`src/rtl/game_autoplayer.sv`:
```
// Automated player for the LED memory game: presses the start chord, records each
// displayed LED pattern and replays it as timed switch presses.
module game_autoplayer #(
  parameter int CLKS_PER_SEC = 25000000,
  parameter int PRESS_CLKS   = CLKS_PER_SEC / 10,
  parameter int GAP_CLKS     = CLKS_PER_SEC / 10,
  parameter int IDLE_CLKS    = CLKS_PER_SEC / 2,
  parameter int MAX_LEN      = 11
) (
  input  logic       i_Clk,
  input  logic       i_Reset,
  input  logic       i_Start,
  input  logic       i_LED_1,
  input  logic       i_LED_2,
  input  logic       i_LED_3,
  input  logic       i_LED_4,
  output logic       o_Switch_1,
  output logic       o_Switch_2,
  output logic       o_Switch_3,
  output logic       o_Switch_4,
  output logic       o_Busy,
  output logic       o_Error,
  output logic [7:0] o_Rounds,
  output logic [3:0] o_Seq_Len
);

  localparam int MAX_PG   = (PRESS_CLKS > GAP_CLKS) ? PRESS_CLKS : GAP_CLKS;
  localparam int MAX_CLKS = (MAX_PG > IDLE_CLKS) ? MAX_PG : IDLE_CLKS;
  localparam int TW       = $clog2(MAX_CLKS + 1);

  localparam logic [TW-1:0] PRESS_LAST = TW'(PRESS_CLKS - 1);
  localparam logic [TW-1:0] GAP_LAST   = TW'(GAP_CLKS - 1);
  localparam logic [TW-1:0] IDLE_LAST  = TW'(IDLE_CLKS - 1);
  localparam logic [TW-1:0] TIMER_ONE  = TW'(1);
  localparam logic [3:0]    LEN_FULL   = 4'(MAX_LEN);

  typedef enum logic [2:0] {
    IDLE,
    START_PRESS,
    START_GAP,
    LISTEN,
    PLAY_PRESS,
    PLAY_GAP,
    ERROR
  } state_t;

  state_t        state;
  logic [3:0]    r_led;
  logic [3:0]    r_led_prev;
  logic [TW-1:0] timer;
  logic [3:0]    seq_len;
  logic [3:0]    play_idx;
  logic [1:0]    seq_mem [16];
  logic [3:0]    switches;
  logic          busy;
  logic          error;
  logic [7:0]    rounds;

  logic          led_rise;
  logic          led_multi;
  logic [1:0]    led_id;
  logic [3:0]    next_idx;

  // A new entry is a clean 0000 -> one-hot step; any change onto 2+ lit LEDs is illegal.
  always_comb begin
    led_rise  = (r_led_prev == 4'b0000) && $onehot(r_led);
    led_multi = (r_led != r_led_prev) && !$onehot0(r_led);
    next_idx  = play_idx + 4'd1;
    led_id    = 2'd0;
    case (r_led)
      4'b0010: led_id = 2'd1;
      4'b0100: led_id = 2'd2;
      4'b1000: led_id = 2'd3;
      default: led_id = 2'd0;
    endcase
  end

  always_ff @(posedge i_Clk) begin
    r_led      <= {i_LED_4, i_LED_3, i_LED_2, i_LED_1};
    r_led_prev <= r_led;
    if (i_Reset) begin
      state    <= IDLE;
      switches <= 4'b0000;
      busy     <= 1'b0;
      error    <= 1'b0;
      rounds   <= 8'd0;
      seq_len  <= 4'd0;
      play_idx <= 4'd0;
      timer    <= '0;
    end else begin
      case (state)
        IDLE: begin
          if (i_Start) begin
            state    <= START_PRESS;
            switches <= 4'b0011;
            busy     <= 1'b1;
            rounds   <= 8'd0;
            seq_len  <= 4'd0;
            timer    <= '0;
          end
        end
        START_PRESS: begin
          if (timer == PRESS_LAST) begin
            state    <= START_GAP;
            switches <= 4'b0000;
            timer    <= '0;
          end else begin
            timer <= timer + TIMER_ONE;
          end
        end
        START_GAP: begin
          if (timer == GAP_LAST) begin
            state <= LISTEN;
            timer <= '0;
          end else begin
            timer <= timer + TIMER_ONE;
          end
        end
        LISTEN: begin
          if (led_multi || (led_rise && seq_len == LEN_FULL)) begin
            state <= ERROR;
            busy  <= 1'b0;
            error <= 1'b1;
          end else begin
            if (led_rise) begin
              seq_mem[seq_len] <= led_id;
              seq_len          <= seq_len + 4'd1;
            end
            // The end-of-pattern window only runs once something has been recorded.
            if (r_led != 4'b0000) begin
              timer <= '0;
            end else if (seq_len != 4'd0) begin
              if (timer == IDLE_LAST) begin
                state    <= PLAY_PRESS;
                timer    <= '0;
                play_idx <= 4'd0;
                switches <= 4'b0001 << seq_mem[0];
              end else begin
                timer <= timer + TIMER_ONE;
              end
            end
          end
        end
        PLAY_PRESS: begin
          if (timer == PRESS_LAST) begin
            state    <= PLAY_GAP;
            switches <= 4'b0000;
            timer    <= '0;
          end else begin
            timer <= timer + TIMER_ONE;
          end
        end
        PLAY_GAP: begin
          if (timer == GAP_LAST) begin
            timer <= '0;
            if (play_idx == seq_len - 4'd1) begin
              state   <= LISTEN;
              seq_len <= 4'd0;
              if (rounds != 8'hFF) rounds <= rounds + 8'd1;
            end else begin
              state    <= PLAY_PRESS;
              play_idx <= next_idx;
              switches <= 4'b0001 << seq_mem[next_idx];
            end
          end else begin
            timer <= timer + TIMER_ONE;
          end
        end
        ERROR: begin
          switches <= 4'b0000;
        end
        default: state <= IDLE;
      endcase
    end
  end

  assign o_Switch_1 = switches[0];
  assign o_Switch_2 = switches[1];
  assign o_Switch_3 = switches[2];
  assign o_Switch_4 = switches[3];
  assign o_Busy     = busy;
  assign o_Error    = error;
  assign o_Rounds   = rounds;
  assign o_Seq_Len  = seq_len;

endmodule
```
`config.mk`:
```
export PLATFORM = asap7
export DESIGN_NAME = game_autoplayer
export DESIGN_NICKNAME = d
export VERILOG_FILES = /design/src/rtl/game_autoplayer.sv
export SDC_FILE = /design/constraint.sdc
export NUM_CORES = 1
export LEC_CHECK = 0
export BUFFER_PORTS_ARGS = -buffer_cell BUFx2_ASAP7_75t_R
export CAP_MARGIN = 10
export CORE_ASPECT_RATIO = 0.9
export CORE_UTILIZATION = 40
export CORNER = TC
export DETAILED_ROUTE_END_ITERATION = 8
export SLEW_MARGIN = 20
export SYNTH_ARGS = -nofsm -noshare
export SYNTH_HDL_FRONTEND = slang
export SYNTH_SLANG_ARGS = --single-unit
export TNS_END_PERCENT = 50
```
`constraint.sdc`:
```
# times in ps, capacitances in fF
create_clock -name i_Clk -period 750 [get_ports i_Clk]
set_clock_uncertainty 10 [all_clocks]
set_input_delay 112.5 -clock i_Clk [delete_from_list [all_inputs] [get_ports i_Clk]]
set_output_delay 112.5 -clock i_Clk [all_outputs]
set_load 1 [all_outputs]
```
`asap7_excerpts/config.mk`:
```
# From asap7/config.mk (excerpt)
# A value set with ?= is a default, which the design's own settings replace.
export DONT_USE_CELLS          = *x1p*_ASAP7* *xp*_ASAP7*
export DONT_USE_CELLS          += SDF* ICG*
export IO_PLACER_H             ?= M4
export IO_PLACER_V             ?= M5
export MIN_ROUTING_LAYER       ?= M2
export MIN_CLK_ROUTING_LAYER   ?= M4
export MAX_ROUTING_LAYER       ?= M7
```
`asap7_excerpts/tech.lef`:
```
# From asap7/lef/asap7_tech_1x_201209.lef (excerpt)
LAYER M2
  TYPE ROUTING ;
  DIRECTION HORIZONTAL ;
  WIDTH 0.018 ;
  PITCH 0.045 0.036 ;
END M2
LAYER M3
  TYPE ROUTING ;
  DIRECTION VERTICAL ;
  PITCH 0.036 ;
  WIDTH 0.018 ;
END M3
LAYER M4
  TYPE ROUTING ;
  DIRECTION HORIZONTAL ;
  PITCH 0.048 ;
  WIDTH 0.024 ;
END M4
LAYER M5
  TYPE ROUTING ;
  DIRECTION VERTICAL ;
  PITCH 0.048 ;
  WIDTH 0.024 ;
END M5
LAYER M6
  TYPE ROUTING ;
  DIRECTION HORIZONTAL ;
  PITCH 0.064 ;
  WIDTH 0.032 ;
END M6
LAYER M7
  TYPE ROUTING ;
  DIRECTION VERTICAL ;
  PITCH 0.064 ;
  WIDTH 0.032 ;
  TYPE ROUTING ;
  DIRECTION VERTICAL ;
END M7
# From asap7/lef/asap7sc7p5t_28_R_1x_220121a.lef (excerpt)
SITE asap7sc7p5t
  CLASS CORE ;
  SIZE 0.054 BY 0.270 ;
END asap7sc7p5t
```
`asap7_excerpts/setRC.tcl`:
```
# From asap7/setRC.tcl (excerpt)
# Resistance in kohm and capacitance in fF, per um of wire. Final timing uses extracted values instead.
set_layer_rc -layer M2 -resistance 4.62311E-02 -capacitance 1.84542E-01
set_layer_rc -layer M3 -resistance 3.63251E-02 -capacitance 1.53955E-01
set_layer_rc -layer M4 -resistance 2.03083E-02 -capacitance 1.89434E-01
set_layer_rc -layer M5 -resistance 1.93005E-02 -capacitance 1.71593E-01
set_layer_rc -layer M6 -resistance 1.18619E-02 -capacitance 1.76146E-01
set_layer_rc -layer M7 -resistance 1.25311E-02 -capacitance 1.47030E-01
set_wire_rc -signal -resistance 3.23151E-02 -capacitance 1.73323E-01
set_wire_rc -clock -resistance 5.13971E-02 -capacitance 1.44549E-01
```
`asap7_excerpts/cells.lib`:
```
/* Parts of the Liberty data used for synthesis and timing (excerpt, values as in the source).
   Cells: for some kinds of gate, the type with the most instances after synthesis of the first run.
   It also covers part of the worst setup path after layout of the first run. Some of that path's
   arcs have their delay table, with only the index points near the path's slews and loads. Of an
   arc's conditions, only those that set its delay on the path are kept. Units and nominal
   conditions, the same in each file, are given once. Everything else is left out. */
/* asap7/lib/NLDM/asap7sc7p5t_AO_RVT_TT_nldm_211120.lib.gz */
library (asap7sc7p5t_AO_RVT_TT_nldm_211120) {
  delay_model : table_lookup;
  capacitive_load_unit (1,ff);
  leakage_power_unit : "1pW";
  time_unit : "1ps";
  voltage_unit : "1V";
  nom_temperature : 25;
  nom_voltage : 0.7;
  operating_conditions (PVT_0P7V_25C) {
    process : 1;
    temperature : 25;
    voltage : 0.7;
  }
  lu_table_template (delay_template_7x7_x1) {
    variable_1 : input_net_transition;
    variable_2 : total_output_net_capacitance;
  }
  cell (AOI21x1_ASAP7_75t_R) {
    area : 0.11664;
    pin (Y) {
      direction : output;
      function : "(!A1 * !B) + (!A2 * !B)";
      timing () {
        related_pin : "A1";
        timing_sense : negative_unate;
        timing_type : combinational;
        cell_rise (delay_template_7x7_x1) {
          index_1 ("10, 20, 40");
          index_2 ("5.76, 11.52, 23.04");
          values ( \
            "31.0021, 53.3398, 97.9314", \
            "33.635, 56.0495, 100.545", \
            "38.7575, 61.2457, 105.968" \
          );
        }
      }
    }
    pin (A1) {
      direction : input;
      capacitance : 1.11252;
      rise_capacitance : 1.09883;
      fall_capacitance : 1.11252;
    }
    pin (A2) {
      direction : input;
      capacitance : 0.963289;
      rise_capacitance : 0.963289;
      fall_capacitance : 0.962465;
    }
    pin (B) {
      direction : input;
      capacitance : 1.13437;
      rise_capacitance : 1.13437;
      fall_capacitance : 1.1324;
    }
  }
}
/* asap7/lib/NLDM/asap7sc7p5t_INVBUF_RVT_TT_nldm_220122.lib.gz */
library (asap7sc7p5t_INVBUF_RVT_TT_nldm_211120) {
  lu_table_template (delay_template_7x7_x1) {
    variable_1 : input_net_transition;
    variable_2 : total_output_net_capacitance;
  }
  cell (INVx1_ASAP7_75t_R) {
    area : 0.04374;
    leakage_power () {
      value : 51.1588;
    }
    pin (Y) {
      direction : output;
      function : "!A";
      timing () {
        related_pin : "A";
        timing_sense : negative_unate;
        timing_type : combinational;
        cell_rise (delay_template_7x7_x1) {
          index_1 ("40, 80, 160");
          index_2 ("2.88, 5.76");
          values ( \
            "28.2361, 39.9619", \
            "38.7407, 54.3196", \
            "53.061, 74.7708" \
          );
        }
      }
    }
    pin (A) {
      direction : input;
      capacitance : 0.619928;
      rise_capacitance : 0.619928;
      fall_capacitance : 0.619647;
    }
  }
}
/* asap7/lib/NLDM/asap7sc7p5t_OA_RVT_TT_nldm_211120.lib.gz */
library (asap7sc7p5t_OA_RVT_TT_nldm_211120) {
  lu_table_template (delay_template_7x7_x1) {
    variable_1 : input_net_transition;
    variable_2 : total_output_net_capacitance;
  }
  cell (OA21x2_ASAP7_75t_R) {
    area : 0.10206;
    leakage_power () {
      value : 177.822;
    }
    pin (Y) {
      direction : output;
      function : "(A1 * B) + (A2 * B)";
      timing () {
        related_pin : "B";
        timing_sense : positive_unate;
        timing_type : combinational;
        when : "(A1 * !A2)";
        cell_rise (delay_template_7x7_x1) {
          index_1 ("10, 20");
          index_2 ("1.44, 2.88, 5.76");
          values ( \
            "22.9436, 26.6196, 33.0126", \
            "25.2324, 28.9025, 35.2839" \
          );
        }
      }
    }
    pin (A1) {
      direction : input;
      capacitance : 0.554684;
      rise_capacitance : 0.547145;
      fall_capacitance : 0.554684;
    }
    pin (A2) {
      direction : input;
      capacitance : 0.584891;
      rise_capacitance : 0.583924;
      fall_capacitance : 0.584891;
    }
    pin (B) {
      direction : input;
      capacitance : 0.572654;
      rise_capacitance : 0.572654;
      fall_capacitance : 0.565111;
    }
  }
  cell (OA31x2_ASAP7_75t_R) {
    area : 0.2187;
    pin (Y) {
      direction : output;
      function : "(A1 * B1) + (A2 * B1) + (A3 * B1)";
      timing () {
        related_pin : "A2";
        timing_sense : positive_unate;
        timing_type : combinational;
        cell_rise (delay_template_7x7_x1) {
          index_1 ("10, 20");
          index_2 ("5.76, 11.52");
          values ( \
            "38.0123, 50.0268", \
            "41.0801, 53.0934" \
          );
        }
      }
    }
    pin (A1) {
      direction : input;
      capacitance : 0.881756;
      rise_capacitance : 0.865563;
      fall_capacitance : 0.881756;
    }
    pin (A2) {
      direction : input;
      capacitance : 0.886317;
      rise_capacitance : 0.871746;
      fall_capacitance : 0.886317;
    }
    pin (A3) {
      direction : input;
      capacitance : 1.06364;
      rise_capacitance : 1.06364;
      fall_capacitance : 1.06217;
    }
    pin (B1) {
      direction : input;
      capacitance : 0.5018;
      rise_capacitance : 0.5018;
      fall_capacitance : 0.494049;
    }
  }
}
/* asap7/lib/NLDM/asap7sc7p5t_SEQ_RVT_TT_nldm_220123.lib */
library (asap7sc7p5t_SEQ_RVT_TT_nldm_220123) {
  lu_table_template (delay_template_7x7) {
    variable_1 : input_net_transition;
    variable_2 : total_output_net_capacitance;
  }
  cell (DFFHQNx1_ASAP7_75t_R) {
    area : 0.2916;
    leakage_power () {
      value : 229.737;
    }
    pin (QN) {
      direction : output;
      function : "IQN";
      timing () {
        related_pin : "CLK";
        timing_sense : non_unate;
        timing_type : rising_edge;
        cell_fall (delay_template_7x7) {
          index_1 ("20, 40, 80");
          index_2 ("5.76, 11.52");
          values ( \
            "76.3841, 97.0178", \
            "82.014, 102.663", \
            "89.7627, 110.403" \
          );
        }
      }
    }
    pin (CLK) {
      direction : input;
      capacitance : 0.474736;
      rise_capacitance : 0.474467;
      fall_capacitance : 0.474736;
    }
    pin (D) {
      direction : input;
      capacitance : 0.558822;
      rise_capacitance : 0.558822;
      fall_capacitance : 0.555706;
    }
    ff (IQN,IQNN) {
      clocked_on : "CLK";
      next_state : "!D";
    }
  }
}
/* asap7/lib/NLDM/asap7sc7p5t_SIMPLE_RVT_TT_nldm_211120.lib.gz */
library (asap7sc7p5t_SIMPLE_RVT_TT_nldm_211120) {
  lu_table_template (delay_template_7x7_x1) {
    variable_1 : input_net_transition;
    variable_2 : total_output_net_capacitance;
  }
  cell (AND3x1_ASAP7_75t_R) {
    area : 0.08748;
    pin (Y) {
      direction : output;
      function : "(A * B * C)";
      timing () {
        related_pin : "A";
        timing_sense : positive_unate;
        timing_type : combinational;
        cell_rise (delay_template_7x7_x1) {
          index_1 ("80, 160");
          index_2 ("0.72, 1.44");
          values ( \
            "37.527, 41.366", \
            "46.8281, 50.8046" \
          );
        }
      }
    }
    pin (A) {
      direction : input;
      capacitance : 0.589755;
      rise_capacitance : 0.589102;
      fall_capacitance : 0.589755;
    }
    pin (B) {
      direction : input;
      capacitance : 0.553015;
      rise_capacitance : 0.553015;
      fall_capacitance : 0.541101;
    }
    pin (C) {
      direction : input;
      capacitance : 0.55229;
      rise_capacitance : 0.55229;
      fall_capacitance : 0.539277;
    }
  }
  cell (NOR2x1_ASAP7_75t_R) {
    area : 0.08748;
    pin (Y) {
      direction : output;
      function : "(!A * !B)";
      timing () {
        related_pin : "B";
        timing_sense : negative_unate;
        timing_type : combinational;
        cell_fall (delay_template_7x7_x1) {
          index_1 ("10, 20, 40, 80");
          index_2 ("1.44, 2.88, 5.76");
          values ( \
            "11.5417, 16.4448, 25.7787", \
            "14.8341, 19.867, 29.299", \
            "19.5744, 26.2043, 36.3938", \
            "25.9605, 35.1044, 48.7026" \
          );
        }
      }
    }
    pin (A) {
      direction : input;
      capacitance : 1.00136;
      rise_capacitance : 0.963743;
      fall_capacitance : 1.00136;
    }
    pin (B) {
      direction : input;
      capacitance : 1.01718;
      rise_capacitance : 1.01718;
      fall_capacitance : 1.01471;
    }
  }
}
```
* After elaboration in Yosys (flattened, before gate mapping)
Memories as Yosys holds them, arrays and structs flattened. Cells that the tools add are included.
Word-level totals: register bits after elaboration 57, bits in latches 0, RAM bits 32, bits in read-only memories 0, output and inout port bits 18, memories kept 1
Memories:
- seq_mem | words 16, width 2, read ports 2, clocked after memory_dff 0, wr ports 1, line 53 | logic [1:0] seq_mem [16];
Cells by class: add/subtract/negate cells 8, multipliers 0, div/mod/pow operators 0, magnitude comparators 1, equality and inequality tests 35, shift operators 2, mux-type cells 54, bitwise gates (word level) 1, reduce and logical (&&, ||, !) cells 25
Operators with widths (number):
- $mux 24 | 6
- $mux 4 | 19
- $pmux 24 s3 | 1
- $mux 8 | 4
- $mux 3 | 10
- $ne 2x2->1 const B | 14
- $add 24x1->24 const B | 1
- $eq 24x22->1 const B | 1
- $eq 24x24->1 const B | 1
- $pmux 3 s7 | 1
- $pmux 4 s5 | 1
- $reduce_and 9->1 | 2
- $pmux 8 s2 | 1
- $ne 3x3->1 const B | 4
- $pmux 4 s3 | 1
- $eq 3x3->1 const B | 3
- $add 4x1->4 const B | 2
- $add 8x1->8 const B | 1
- $eq 4x4->1 const B | 2
- $ne 8x8->1 const B | 1
- $pmux 4 s2 | 1
- $reduce_bool 4->1 | 2
- $shl 1x2->4 const A | 2
- $mux 1 | 7
- 30 further kinds | 38

* Longest topological paths before layout
Gate-level depths: netlist of the first run.
word-level depth 10, depth in mapped cells 9, mapped depth without buffers 7

* Worst setup path before layout of the first run
No wires, ideal clock.
kind reg2reg, start reg timer[0], end reg timer[23], library setup time 14.9 ps, arrival time 357.8 ps, slack 367.2 ps, stages on the path, launching flop included 9, buffers on the path 1, clock period less this slack 382.8 ps, cells stage by stage DFFHQNx1 OR4x1 OR4x1 OR4x1 OA33x2 BUFx6f OR4x1 XOR2x2 AND2x4
On the way: longest elaborated chain between the ends 6, elaborated cells between the ends (all ways) 9, those cells by class 1 x add/sub; 2 x eq/ne; 6 x mux
Ends and longest elaborated chain:
- from (decl) | line 50 | logic [TW-1:0] timer;
- from (signal assigned) | line 108 | timer <= timer + TIMER_ONE;
- from (signal assigned) | line 116 | timer <= timer + TIMER_ONE;
- from (signal assigned) | line 139 | timer <= timer + TIMER_ONE;
- $add 24x1->24 or $eq 24x24->1 (tied branches)
- $mux 24 | line 133 | if (timer == IDLE_LAST) begin
- $mux 24 | line 132 | end else if (seq_len != 4'd0) begin
- $mux 24 | line 130 | if (r_led != 4'b0000) begin
- $mux 24 | line 120 | if (led_multi || (led_rise && seq_len == LEN_FULL)) begin
- $pmux 24 s3 * | line 91 | case (state)
Mark *: on every way between the ends. The rest lies on a longest branch, timed or not. The select of a mux whose other input is x is not followed. A chain may end at the register's enable or synchronous reset.

* Worst setup path after layout of the first run
start reg seq_len[3], in the netlist o_Seq_Len[3], end reg timer[22]
On the way: longest elaborated chain between the ends 5, elaborated cells between the ends (all ways) 7, those cells by class 3 x eq/ne; 4 x reduce/logical
Ends and longest elaborated chain:
- from (decl) | line 51 | logic [3:0] seq_len;
- from (signal assigned) | line 127 | seq_len <= seq_len + 4'd1;
- $eq 4x4->1 | line 120
- $logic_and 1x1->1 | line 120
- $logic_or 1x1->1 | line 120
- $ne 2x2->1 (no source line)
- $reduce_and 4->1 (no source line) *
- to (signal assigned) | line 116
- to (signal assigned) | line 139
- to (signal assigned) | line 150 | timer <= timer + TIMER_ONE;
Mark *: on every way between the ends. The rest lies on a longest branch, timed or not.

* Use of the excerpt's cells after synthesis of the first run
Cells by type:
- DFFHQNx1 | number 87, area 25.369 um^2
- INVx1 | number 64, area 2.799 um^2
- OA21x2 | number 48, area 4.899 um^2
- AND3x1 | number 33, area 2.887 um^2
- NOR2x1 | number 19, area 1.662 um^2
- AOI21x1 | number 7, area 0.816 um^2
- OA31x2 | number 3, area 0.656 um^2
- types not in the excerpt (34) | number 336, area 35.429 um^2
- total | number 597, area 74.518 um^2

* Slew, load and delay along the final worst setup path of the first run
With extracted wires. A load is pins plus wire; the timer also models wire resistance, so a delay can differ from the table's value at that load.
Start of the path: kind reg2reg, launch clock arrival 66.5 ps
Arcs:
- DFFHQNx1 | timing arc CLK->QN, edges rise->fall, input wire delay 0.0 ps, input slew 27.3 ps, load 10.51 fF, arc delay 94.6 ps, arrival at the output 161.1 ps
- INVx1 | timing arc A->Y, edges fall->rise, input wire delay 1.5 ps, input slew 89.0 ps, load 5.66 fF, arc delay 55.7 ps, arrival at the output 218.4 ps
- AND4x1 | timing arc A->Y, edges rise->rise, input wire delay 0.3 ps, input slew 68.7 ps, load 0.73 fF, arc delay 40.5 ps, arrival at the output 259.2 ps
- OA21x2 | timing arc B->Y, edges rise->rise, input wire delay 0.1 ps, input slew 16.7 ps, load 3.16 fF, arc delay 28.7 ps, arrival at the output 287.9 ps
- OA31x2 | timing arc A2->Y, edges rise->rise, input wire delay 0.2 ps, input slew 19.7 ps, load 6.55 fF, arc delay 42.1 ps, arrival at the output 330.3 ps
- NOR2x1 | timing arc B->Y, edges rise->fall, input wire delay 0.7 ps, input slew 37.6 ps, load 1.75 fF, arc delay 20.4 ps, arrival at the output 351.3 ps
- AOI21x1 | timing arc A1->Y, edges fall->rise, input wire delay 0.1 ps, input slew 35.6 ps, load 15.84 fF, arc delay 73.7 ps, arrival at the output 425.1 ps
- AND3x1 | timing arc A->Y, edges rise->rise, input wire delay 6.2 ps, input slew 155.8 ps, load 0.68 fF, arc delay 46.1 ps, arrival at the output 477.4 ps
End of the path: arrival time 477.5 ps, data required time 793.2 ps, slack 315.7 ps

==> reports/summary.txt, run 1 <==
Outcome = finished, final reports clean
Fin. Hold Viols = 0
Mapped Area = 74.5 µm²
Placed cell area = 76.3 µm²
Layout Nets = 604
Final setup vio count = 0
Fraction of layout cells with a size suffix above 1 = 29.3%
Max stage delay on crit path = 95 ps
Arr. time, crit path = 478 ps
CP max FO = 22
DP Worst Slack = 296 ps
Syn Nets = 604
Port-buffer cells = 24
PD cells = 4350 nW/µm²
Least-Margin Pin Slew = 196 ps
Yosys warning total = 2
Slew Viols, Final = 0
Largest family of logic cells by synthesized area = simple AND/OR/NAND/NOR gates
Post-route ant nets = 0
Std cell rows = 47
XOR/XNOR share of the synthesized area = 5.40%
Max Cap Viol = 0
DRT Pass-1 Iters = 4
Vias = 5356
Diodes inserted = 0
Post-synthesis adder-cell area fraction = 0.176%
Synth top area share = 34.0%
VDD IR max = 1.29 mV
Longest Clk Path Bufs = 2
Setup slack after layout = 316 ps
First-pass GRT wire length = 2360 µm
CTS tree = done
Final instance area = 77.9 µm²
WL final = 1480 µm
Clock transition at path regs = 27 ps
Initial Util = 41.0%
Via density = 7.71
Fin crit share = 57.9%
Tmin final = 434 ps
Gp weighted congestion = 0.569
Post-synthesis compound-gate area fraction = 24.7%
Req. time, crit path = 793 ps
M4 wire len = 105 µm
Synth top area cells = DFFHQNx1 34%, OA21x2 6.6%, AO21x1 5.6%, OR3x1 4.1%, AND3x1 3.9%
Fmax = 2.30 GHz
CTS resizes = 0
Largest net degree at the start of global routing = 26
GRT overflow = 0
Mean area per synthesized cell = 0.125 µm²
HPWL Detailed = 1100 µm
Clock sink count = 87
Area Overhead vs Synth = 4.60%
DRT iter0 DRCs = 134
CTS buffer count = 9
H-tree levels = 3
Post-Syn Instances = 597
Power Total = 339 µW
RSZ-0062 raised after global routing = no
Die area = 245 µm²
Core area = 182 µm²
Hold WC Path Type = input pin to register
Crit Path Category = register to register
Simple-Gate Fraction of Synth Area = 28.3%
Die height = 14.9 µm
Number of global-route vias before repair = 4758
Worst setup SP type = register
Seq/Total Area, Yosys = 34.0%
Leakage Power = 73.4 nW
Hold_buf cts = 0
GRT Resource Usage Total = 7.40%
Total negative slack = 0 ps
Top_reg_cell synth = DFFHQNx1
Die X = 16.4 µm
Seq cells post-synth = 87
Setup Buffers After CTS = 0
Worst-path cell chain = INVx1 -> AND4x1 -> OA21x2 -> OA31x2 -> NOR2x1 -> AOI21x1 -> AND3x1
Crit path capture type = register
Worst-Skew Late Latency = 67 ps
CP max stage cell = DFFHQNx1
Distinct cells, synth = 41
WL M3 = 679 µm
WL M2 = 671 µm
IO Pins = 25
Most area-hungry cell type in the Yosys netlist = DFFHQNx1
Clk root buf = BUFx4
Drt drc = 0
DR WL/cell = 2.12 µm
Ys async rst share = 0%
Slew margin rel. = 38.6%
routing by layer:
metal	up-vias	GRT usage (%)
M7	-	0
M6	0	0
M5	2	1.40
M4	25	2.26
M3	269	13.6
M2	2952	18.9
M1	2108	-
power breakdown:
part,internal (mW),switching (mW)
clock network,0.0376,0.0469
logic,0.0416,0.0532
registers,0.149,0.0111
per-stage QoR:
| step | utilization, % | hold slack (ps) | instances |
|---|---|---|---|
| 6_report | 42.9 | 35.5 | 695 |
| 5_1_grt | 42.9 | 30.7 | 695 |
| 4_1_cts | 42.9 | 34.4 | 695 |
| 3_5_place_dp | 42.0 | 45.5 | 680 |
| 3_3_place_gp | 42.0 | 45.9 | 680 |
| 2_1_floorplan | - | 42.0 | 597 |
synth_stat cells, types with 10 or more instances:
cell and count:
AND2x2 30, AND3x1 33, AND4x1 13, AO21x1 48
AO32x1 12, BUFx2 27, DFFHQNx1 87, INVx1 64
NAND2x1 33, NOR2x1 19, OA211x2 10, OA21x2 48
OAI21x1 18, OR2x2 11, OR3x1 35, OR4x1 20
XNOR2x2 11, XOR2x2 13
cell usage in the layout, fill, tap and decap left out, types with 20 or more instances in the layout:
master	n
OR4x1	20
AO21x1	48
NAND2x1	33
OA21x2	48
INVx1	64
DFFHQNx1	87
BUFx2	25
AND3x1	33
OR3x1	35
AND2x2	30
path summary, 6_finish.rpt:
check	start	end	slack, ps	cells after the start
max reg2reg	o_Seq_Len[3]	timer[22]	316	7
max	o_Seq_Len[3]	timer[22]	316	7
min	i_LED_1	r_led[0]	35	1
min reg2reg	o_Error	o_Error	45	1
worst max-delay path, delay by kind of cell, from the launching register on:
kind	cells	cell delay, ps
simple gates	3	107
flops	1	95
buf+inv	1	56
compound gates	3	144
state kept, by name (all words and copies together) (netlist names):
| signal | flops |
|---|---|
| o_Seq_Len | 4 |
| o_Busy | 1 |
| switches | 4 |
| play_idx | 4 |
| state | 3 |
| r_led | 4 |
| seq_mem | 30 |
| timer | 24 |
| r_led_prev | 4 |
| o_Error | 1 |
| o_Rounds | 8 |
cells by family after synthesis:
| logic type | after synthesis |
|---|---|
| flops | 87 |
| compound gates | 164 |
| xor+xnor | 25 |
| simple gates | 221 |
| fa+ha+maj | 1 |
| buf+inv | 99 |
layout make-up:
| cell class | count | area, µm² |
|---|---|---|
| repair buffers | 24 | 1.75 |
| multi-input cells | 411 | 43.6 |
| clock buffers | 13 | 1.52 |
| well taps | 94 | 2.74 |
| flip-flops and latches | 87 | 25.4 |
| fillers | 844 | 104 |
| clock inverters | 2 | 0.146 |
| inverters | 64 | 2.80 |
Power figures use the tool's default switching activity.
==> inputs of run 2 (changes only) <==
==> constraint.sdc (replaced) <==
# times in ps, capacitances in fF
create_clock -name i_Clk -period 425 [get_ports i_Clk]
set_clock_uncertainty 10 [all_clocks]
set_input_delay 63.75 -clock i_Clk [delete_from_list [all_inputs] [get_ports i_Clk]]
set_output_delay 63.75 -clock i_Clk [all_outputs]
set_load 1 [all_outputs]
==> run 2 against run 1 <==
First-iteration DRC count shrank 17%. Register-to-register slack lost 280 ps. Flip-flop and latch count is the same. Wire length grew 3.0%. Worst hold slack lost 14 ps. Core utilization grew 1.3 points. Total power grew 82%.
==> reports/summary.txt, run 2 (synthesis results as in run 1) <==
Post-route ant nets = 0
Most common cell after layout, fill and taps aside = DFFHQNx1
Drt drc = 0
DP Worst Slack = 36.4 ps
CTS tree = done
Util after Layout = 44.3%
CTS resizes = 0
GRT Resource Usage Total = 7.58%
Clock transition at path regs = 25 ps
Fraction of layout cells with a size suffix above 1 = 32.4%
Largest net degree at the start of global routing = 23
DRT iter0 DRCs = 111
Gp weighted congestion = 0.567
Slew Viols, Final = 0
Final instance area = 80.4 µm²
WL final = 1520 µm
Psw = 199 µW
Die X = 16.4 µm
Max reg flops = 30
Clock sink count = 87
Placed cell area = 78.0 µm²
Crit Path Category = register to register
Slew margin rel. = 61.8%
CTS buffer count = 9
Top reg by flops = seq_mem
Vias = 5452
Hold_buf cts = 4
Worst setup SP type = register
Via density = 7.54
Final std cells w/o fill = 723
Max Cap Viol = 0
Hold WC Path Type = input pin to register
Die height = 14.9 µm
Placed instance count = 699
Initial Util = 41.0%
Setup slack after layout = 33.1 ps
Diodes inserted = 0
Internal = 418 µW
Longest Clk Path Bufs = 2
Storage element area = 25.4 µm²
HPWL Detailed = 1140 µm
Crit path capture type = register
Least-Margin Pin Slew = 122 ps
DR WL/cell = 2.10 µm
Multi-input gate area = 43.6 µm²
VDD IR max = 2.03 mV
Final Hold Slack = 21.6 ps
PD cells = 7680 nW/µm²
Core area = 182 µm²
Area Overhead vs Synth = 7.87%
Req. time, crit path = 470 ps
Tmin final = 392 ps
GRT overflow = 0
Fin. Hold Viols = 0
IO Pins = 25
First-pass GRT wire length = 2410 µm
Setup Buffers After CTS = 0
Arr. time, crit path = 437 ps
Leakage Power = 77.6 nW
Layout Nets = 631
Die area = 245 µm²
Port-buffer cells = 24
H-tree levels = 3
Worst-Skew Late Latency = 67 ps
Fill cell count = 883
Fin crit share = 92.2%
Combinational power share = 30.0%
Clk root buf = BUFx4
Total negative slack = 0 ps
DRT Pass-1 Iters = 4
Fmax = 2.55 GHz
Power Total = 617 µW
CP max FO = 8
Final setup vio count = 0
Most frequent cells in the layout = 87 x DFFHQNx1, 64 x INVx1, 48 x AO21x1, 48 x OA21x2, 36 x BUFx2
RSZ-0062 raised after global routing = no
Number of global-route vias before repair = 4786
Outcome = finished, final reports clean
Std cell rows = 47
Reg power frac = 44.8%
Clk network pwr share = 25.2%
Sw frac = 32.3%
[run 2: power groups by stage]
stage | combinational [mW] | sequential (mW) | clock [mW]
5_1_grt | 0.195 | 0.277 | 0.165
4_1_cts | 0.185 | 0.276 | 0.158
6_report | 0.185 | 0.276 | 0.156
2_1_floorplan | 0.162 | 0.281 | 0
3_3_place_gp | 0.183 | 0.286 | 0
3_5_place_dp | 0.184 | 0.287 | 0
[run 2: final cells by class]
cell class,instances,share of cell area (%)
Clock buffer,14,2.05
Clock inverter,2,0.181
Inverter,64,3.48
Multi-Input combinational cell,411,54.3
Sequential cell,87,31.6
Tap cell,94,3.41
Timing Repair Buffer,51,5.04
[run 2: path summary, 6_finish.rpt]
path,startpoint,end,slack [ps],depth (start not counted)
worst max-delay path,timer[1],timer[23],33,7
worst min-delay path,i_LED_4,r_led[3],22,3
worst max register to register,timer[1],timer[23],33,7
worst min register to register,o_Error,o_Error,45,1
[run 2: worst max-delay path: stages (launching register included)]
cell and delay (ps):
DFFHQNx1 71, OR4x1 51, OR4x1 54, OR4x1 41
OA33x2 52, OR4x1 47, XOR2x2 37, AND2x4 18
[run 2: routing by layer]
metal | GRT usage, % | vias to the layer above | share of wire (%) | wire length [µm]
M1 | - | 2164 | - | -
M2 | 19.8 | 2994 | 46 | 703
M3 | 13.8 | 270 | 46 | 697
M4 | 1.90 | 24 | 6.3 | 96
M5 | 1.60 | 0 | 1.4 | 22
M6 | 0 | 0 | 0 | 0
M7 | 0 | - | 0 | 0
==> inputs of run 3 (changes only) <==
--- a/config.mk
+++ b/config.mk
@@ -11,6 +11,7 @@
 export CORE_UTILIZATION = 40
 export CORNER = TC
 export DETAILED_ROUTE_END_ITERATION = 8
+export SKIP_LAST_GASP = 1
 export SLEW_MARGIN = 20
 export SYNTH_ARGS = -nofsm -noshare
 export SYNTH_HDL_FRONTEND = slang
==> constraint.sdc (replaced) <==
# times in ps, capacitances in fF
create_clock -name i_Clk -period 450 [get_ports i_Clk]
set_clock_uncertainty 10 [all_clocks]
set_input_delay 67.5 -clock i_Clk [delete_from_list [all_inputs] [get_ports i_Clk]]
set_output_delay 67.5 -clock i_Clk [all_outputs]
set_load 1 [all_outputs]
==> run 3 against run 2 <==
First-iteration DRC count increased by 40%. Via count decreased by 1.4%. Highest routed layer unchanged. Critical endpoint unchanged. Register-to-register slack improved by 14 ps. Flip-flop and latch count unchanged. Sequential share of layout area increased by 0.40 points.
==> reports/summary.txt, run 3 (synthesis results as in run 1) <==
Hold WC Path Type = input pin to register
WHS Path Cells = 2
Gp weighted congestion = 0.572
CTS buffer count = 9
Die height = 14.9 µm
Crit Path Category = register to register
Combinational power share = 29.3%
RSZ-0062 raised after global routing = no
FF-to-FF path depth = 7
Critical R2R Capture = timer[23]
Port-buffer cells = 24
IO Pins = 25
GRT Resource Usage Total = 7.59%
CTS tree = done
Vias = 5376
HP Start = i_LED_3
Post-route ant nets = 0
Clock sink count = 87
DRT iter0 DRCs = 155
Clk network pwr share = 24.8%
Fin. Hold Viols = 0
Worst-Skew Late Latency = 67 ps
Psw = 190 µW
Total negative slack = 0 ps
Util after Layout = 43.7%
Max Cap Viol = 0
Die X = 16.4 µm
Max reg flops = 30
Std cell rows = 47
Clk root buf = BUFx4
Slew Viols, Final = 0
Fill cell count = 925
Hold Crit Endpoint = r_led[2]
Fin crit share = 89.4%
Most frequent cells in the layout = 87 x DFFHQNx1, 64 x INVx1, 48 x AO21x1, 48 x OA21x2, 35 x OR3x1
Worst setup SP type = register
GRT overflow = 0
Crit path capture type = register
VDD IR max = 2.40 mV
Most common cell after layout, fill and taps aside = DFFHQNx1
Max stage delay on crit path = 72 ps
Outcome = finished, final reports clean
Cell mode on critical path = OR4x1
Number of global-route vias before repair = 4902
Tmin final = 403 ps
First-pass GRT wire length = 2400 µm
Longest Clk Path Bufs = 2
RR Startpoint = timer[0]
Drt drc = 0
Worst-path cell chain = OR4x1 -> OR4x1 -> OR4x1 -> OA33x2 -> OR4x1 -> XOR2x2 -> AND2x4
DRT Pass-1 Iters = 4
Diodes inserted = 0
Largest net degree at the start of global routing = 23
Slew margin rel. = 62.4%
Area Overhead vs Synth = 6.52%
Layout Nets = 620
Sw frac = 33.2%
Clock transition at path regs = 26 ps
Arr. time, crit path = 447 ps
PD cells = 7220 nW/µm²
Leakage Power = 75.8 nW
Internal = 383 µW
Final setup vio count = 0
Least-Margin Pin Slew = 120 ps
HPWL Detailed = 1140 µm
Die area = 245 µm²
Fraction of layout cells with a size suffix above 1 = 31.2%
DR WL/cell = 2.13 µm
Initial Util = 41.0%
Setup Buffers After CTS = 0
H-tree levels = 3
Reg power frac = 45.9%
Req. time, crit path = 495 ps
WL final = 1520 µm
Top reg by flops = seq_mem
Setup slack, reg-to-reg = 47 ps
Storage element area = 25.4 µm²
CTS resizes = 0
Fmax = 2.48 GHz
CP max FO = 8
Core area = 182 µm²
CP max stage cell = DFFHQNx1
Multi-input gate area = 43.6 µm²
Via density = 7.55
-- run 3: cell count changes in the layout (fill, tap and decap cells not counted), sizes merged --
cell,change
BUF,-12
INV,+1
-- run 3: repair_timing --
action,4_1_cts,5_1_grt
endpoints found under the hold margin,4,0
hold buffers,4,0
endpoints found under the setup margin,0,0
-- run 3: area by class of cell --
class	count	share of cell area (%)
clock inverter	3	0.349
sequential	87	32.0
inverter	64	3.53
clock buffer	13	1.86
timing repair buffer	40	3.89
multi-input combinational	411	55.0
tap	94	3.45
-- run 3: critical path, delay by kind of cell (launching register included) --
family,cells,cell delay (ps)
flip-flops,1,72
AND/OR/NAND/NOR,5,217
AO/OA/AOI/OAI,1,53
XOR/XNOR,1,37
-- run 3: power groups by stage --
stage	Clock [mW]	Sequential (mW)	Combinational, mW
2_1_floorplan	0	0.265	0.153
3_3_place_gp	0	0.273	0.166
3_5_place_dp	0	0.273	0.167
4_1_cts	0.145	0.263	0.168
5_1_grt	0.151	0.264	0.176
6_report	0.142	0.263	0.168
-- run 3: per-layer routing --
| metal | routed length [µm] | track usage [%] |
|---|---|---|
| M4 | 122 | 2.40 |
| M5 | 17 | 1.34 |
| M2 | 673 | 19.2 |
| M6 | 0 | 0 |
| M7 | 0 | 0 |
| M3 | 702 | 14.1 |
-- run 3: worst max path at each step --
stage                   from   endpoint  slack (ps)  cells after the start
global route        timer[0]  timer[23]          42                      7
finish              timer[0]  timer[23]          47                      7
global placement    timer[0]  timer[23]          61                      7
detailed placement  timer[0]  timer[23]          55                      7
CTS                 timer[0]  timer[23]          53                      7
floorplan           timer[0]  timer[23]          67                      8
-- run 3: through the flow --
step / power (mW) / hold slack (ps) / area (µm²) / instances / setup WS [ps]
floorplan: 0.418 / 42.0 / 74.5 / 597 / 67.2
global placement: 0.438 / 44.3 / 77.3 / 692 / 60.6
detailed placement: 0.440 / 44.9 / 77.3 / 692 / 55.2
CTS: 0.576 / 4.84 / 79.4 / 712 / 52.7
global route: 0.592 / 1.12 / 79.4 / 712 / 42.3
finish: 0.573 / 7.02 / 79.4 / 712 / 47.5
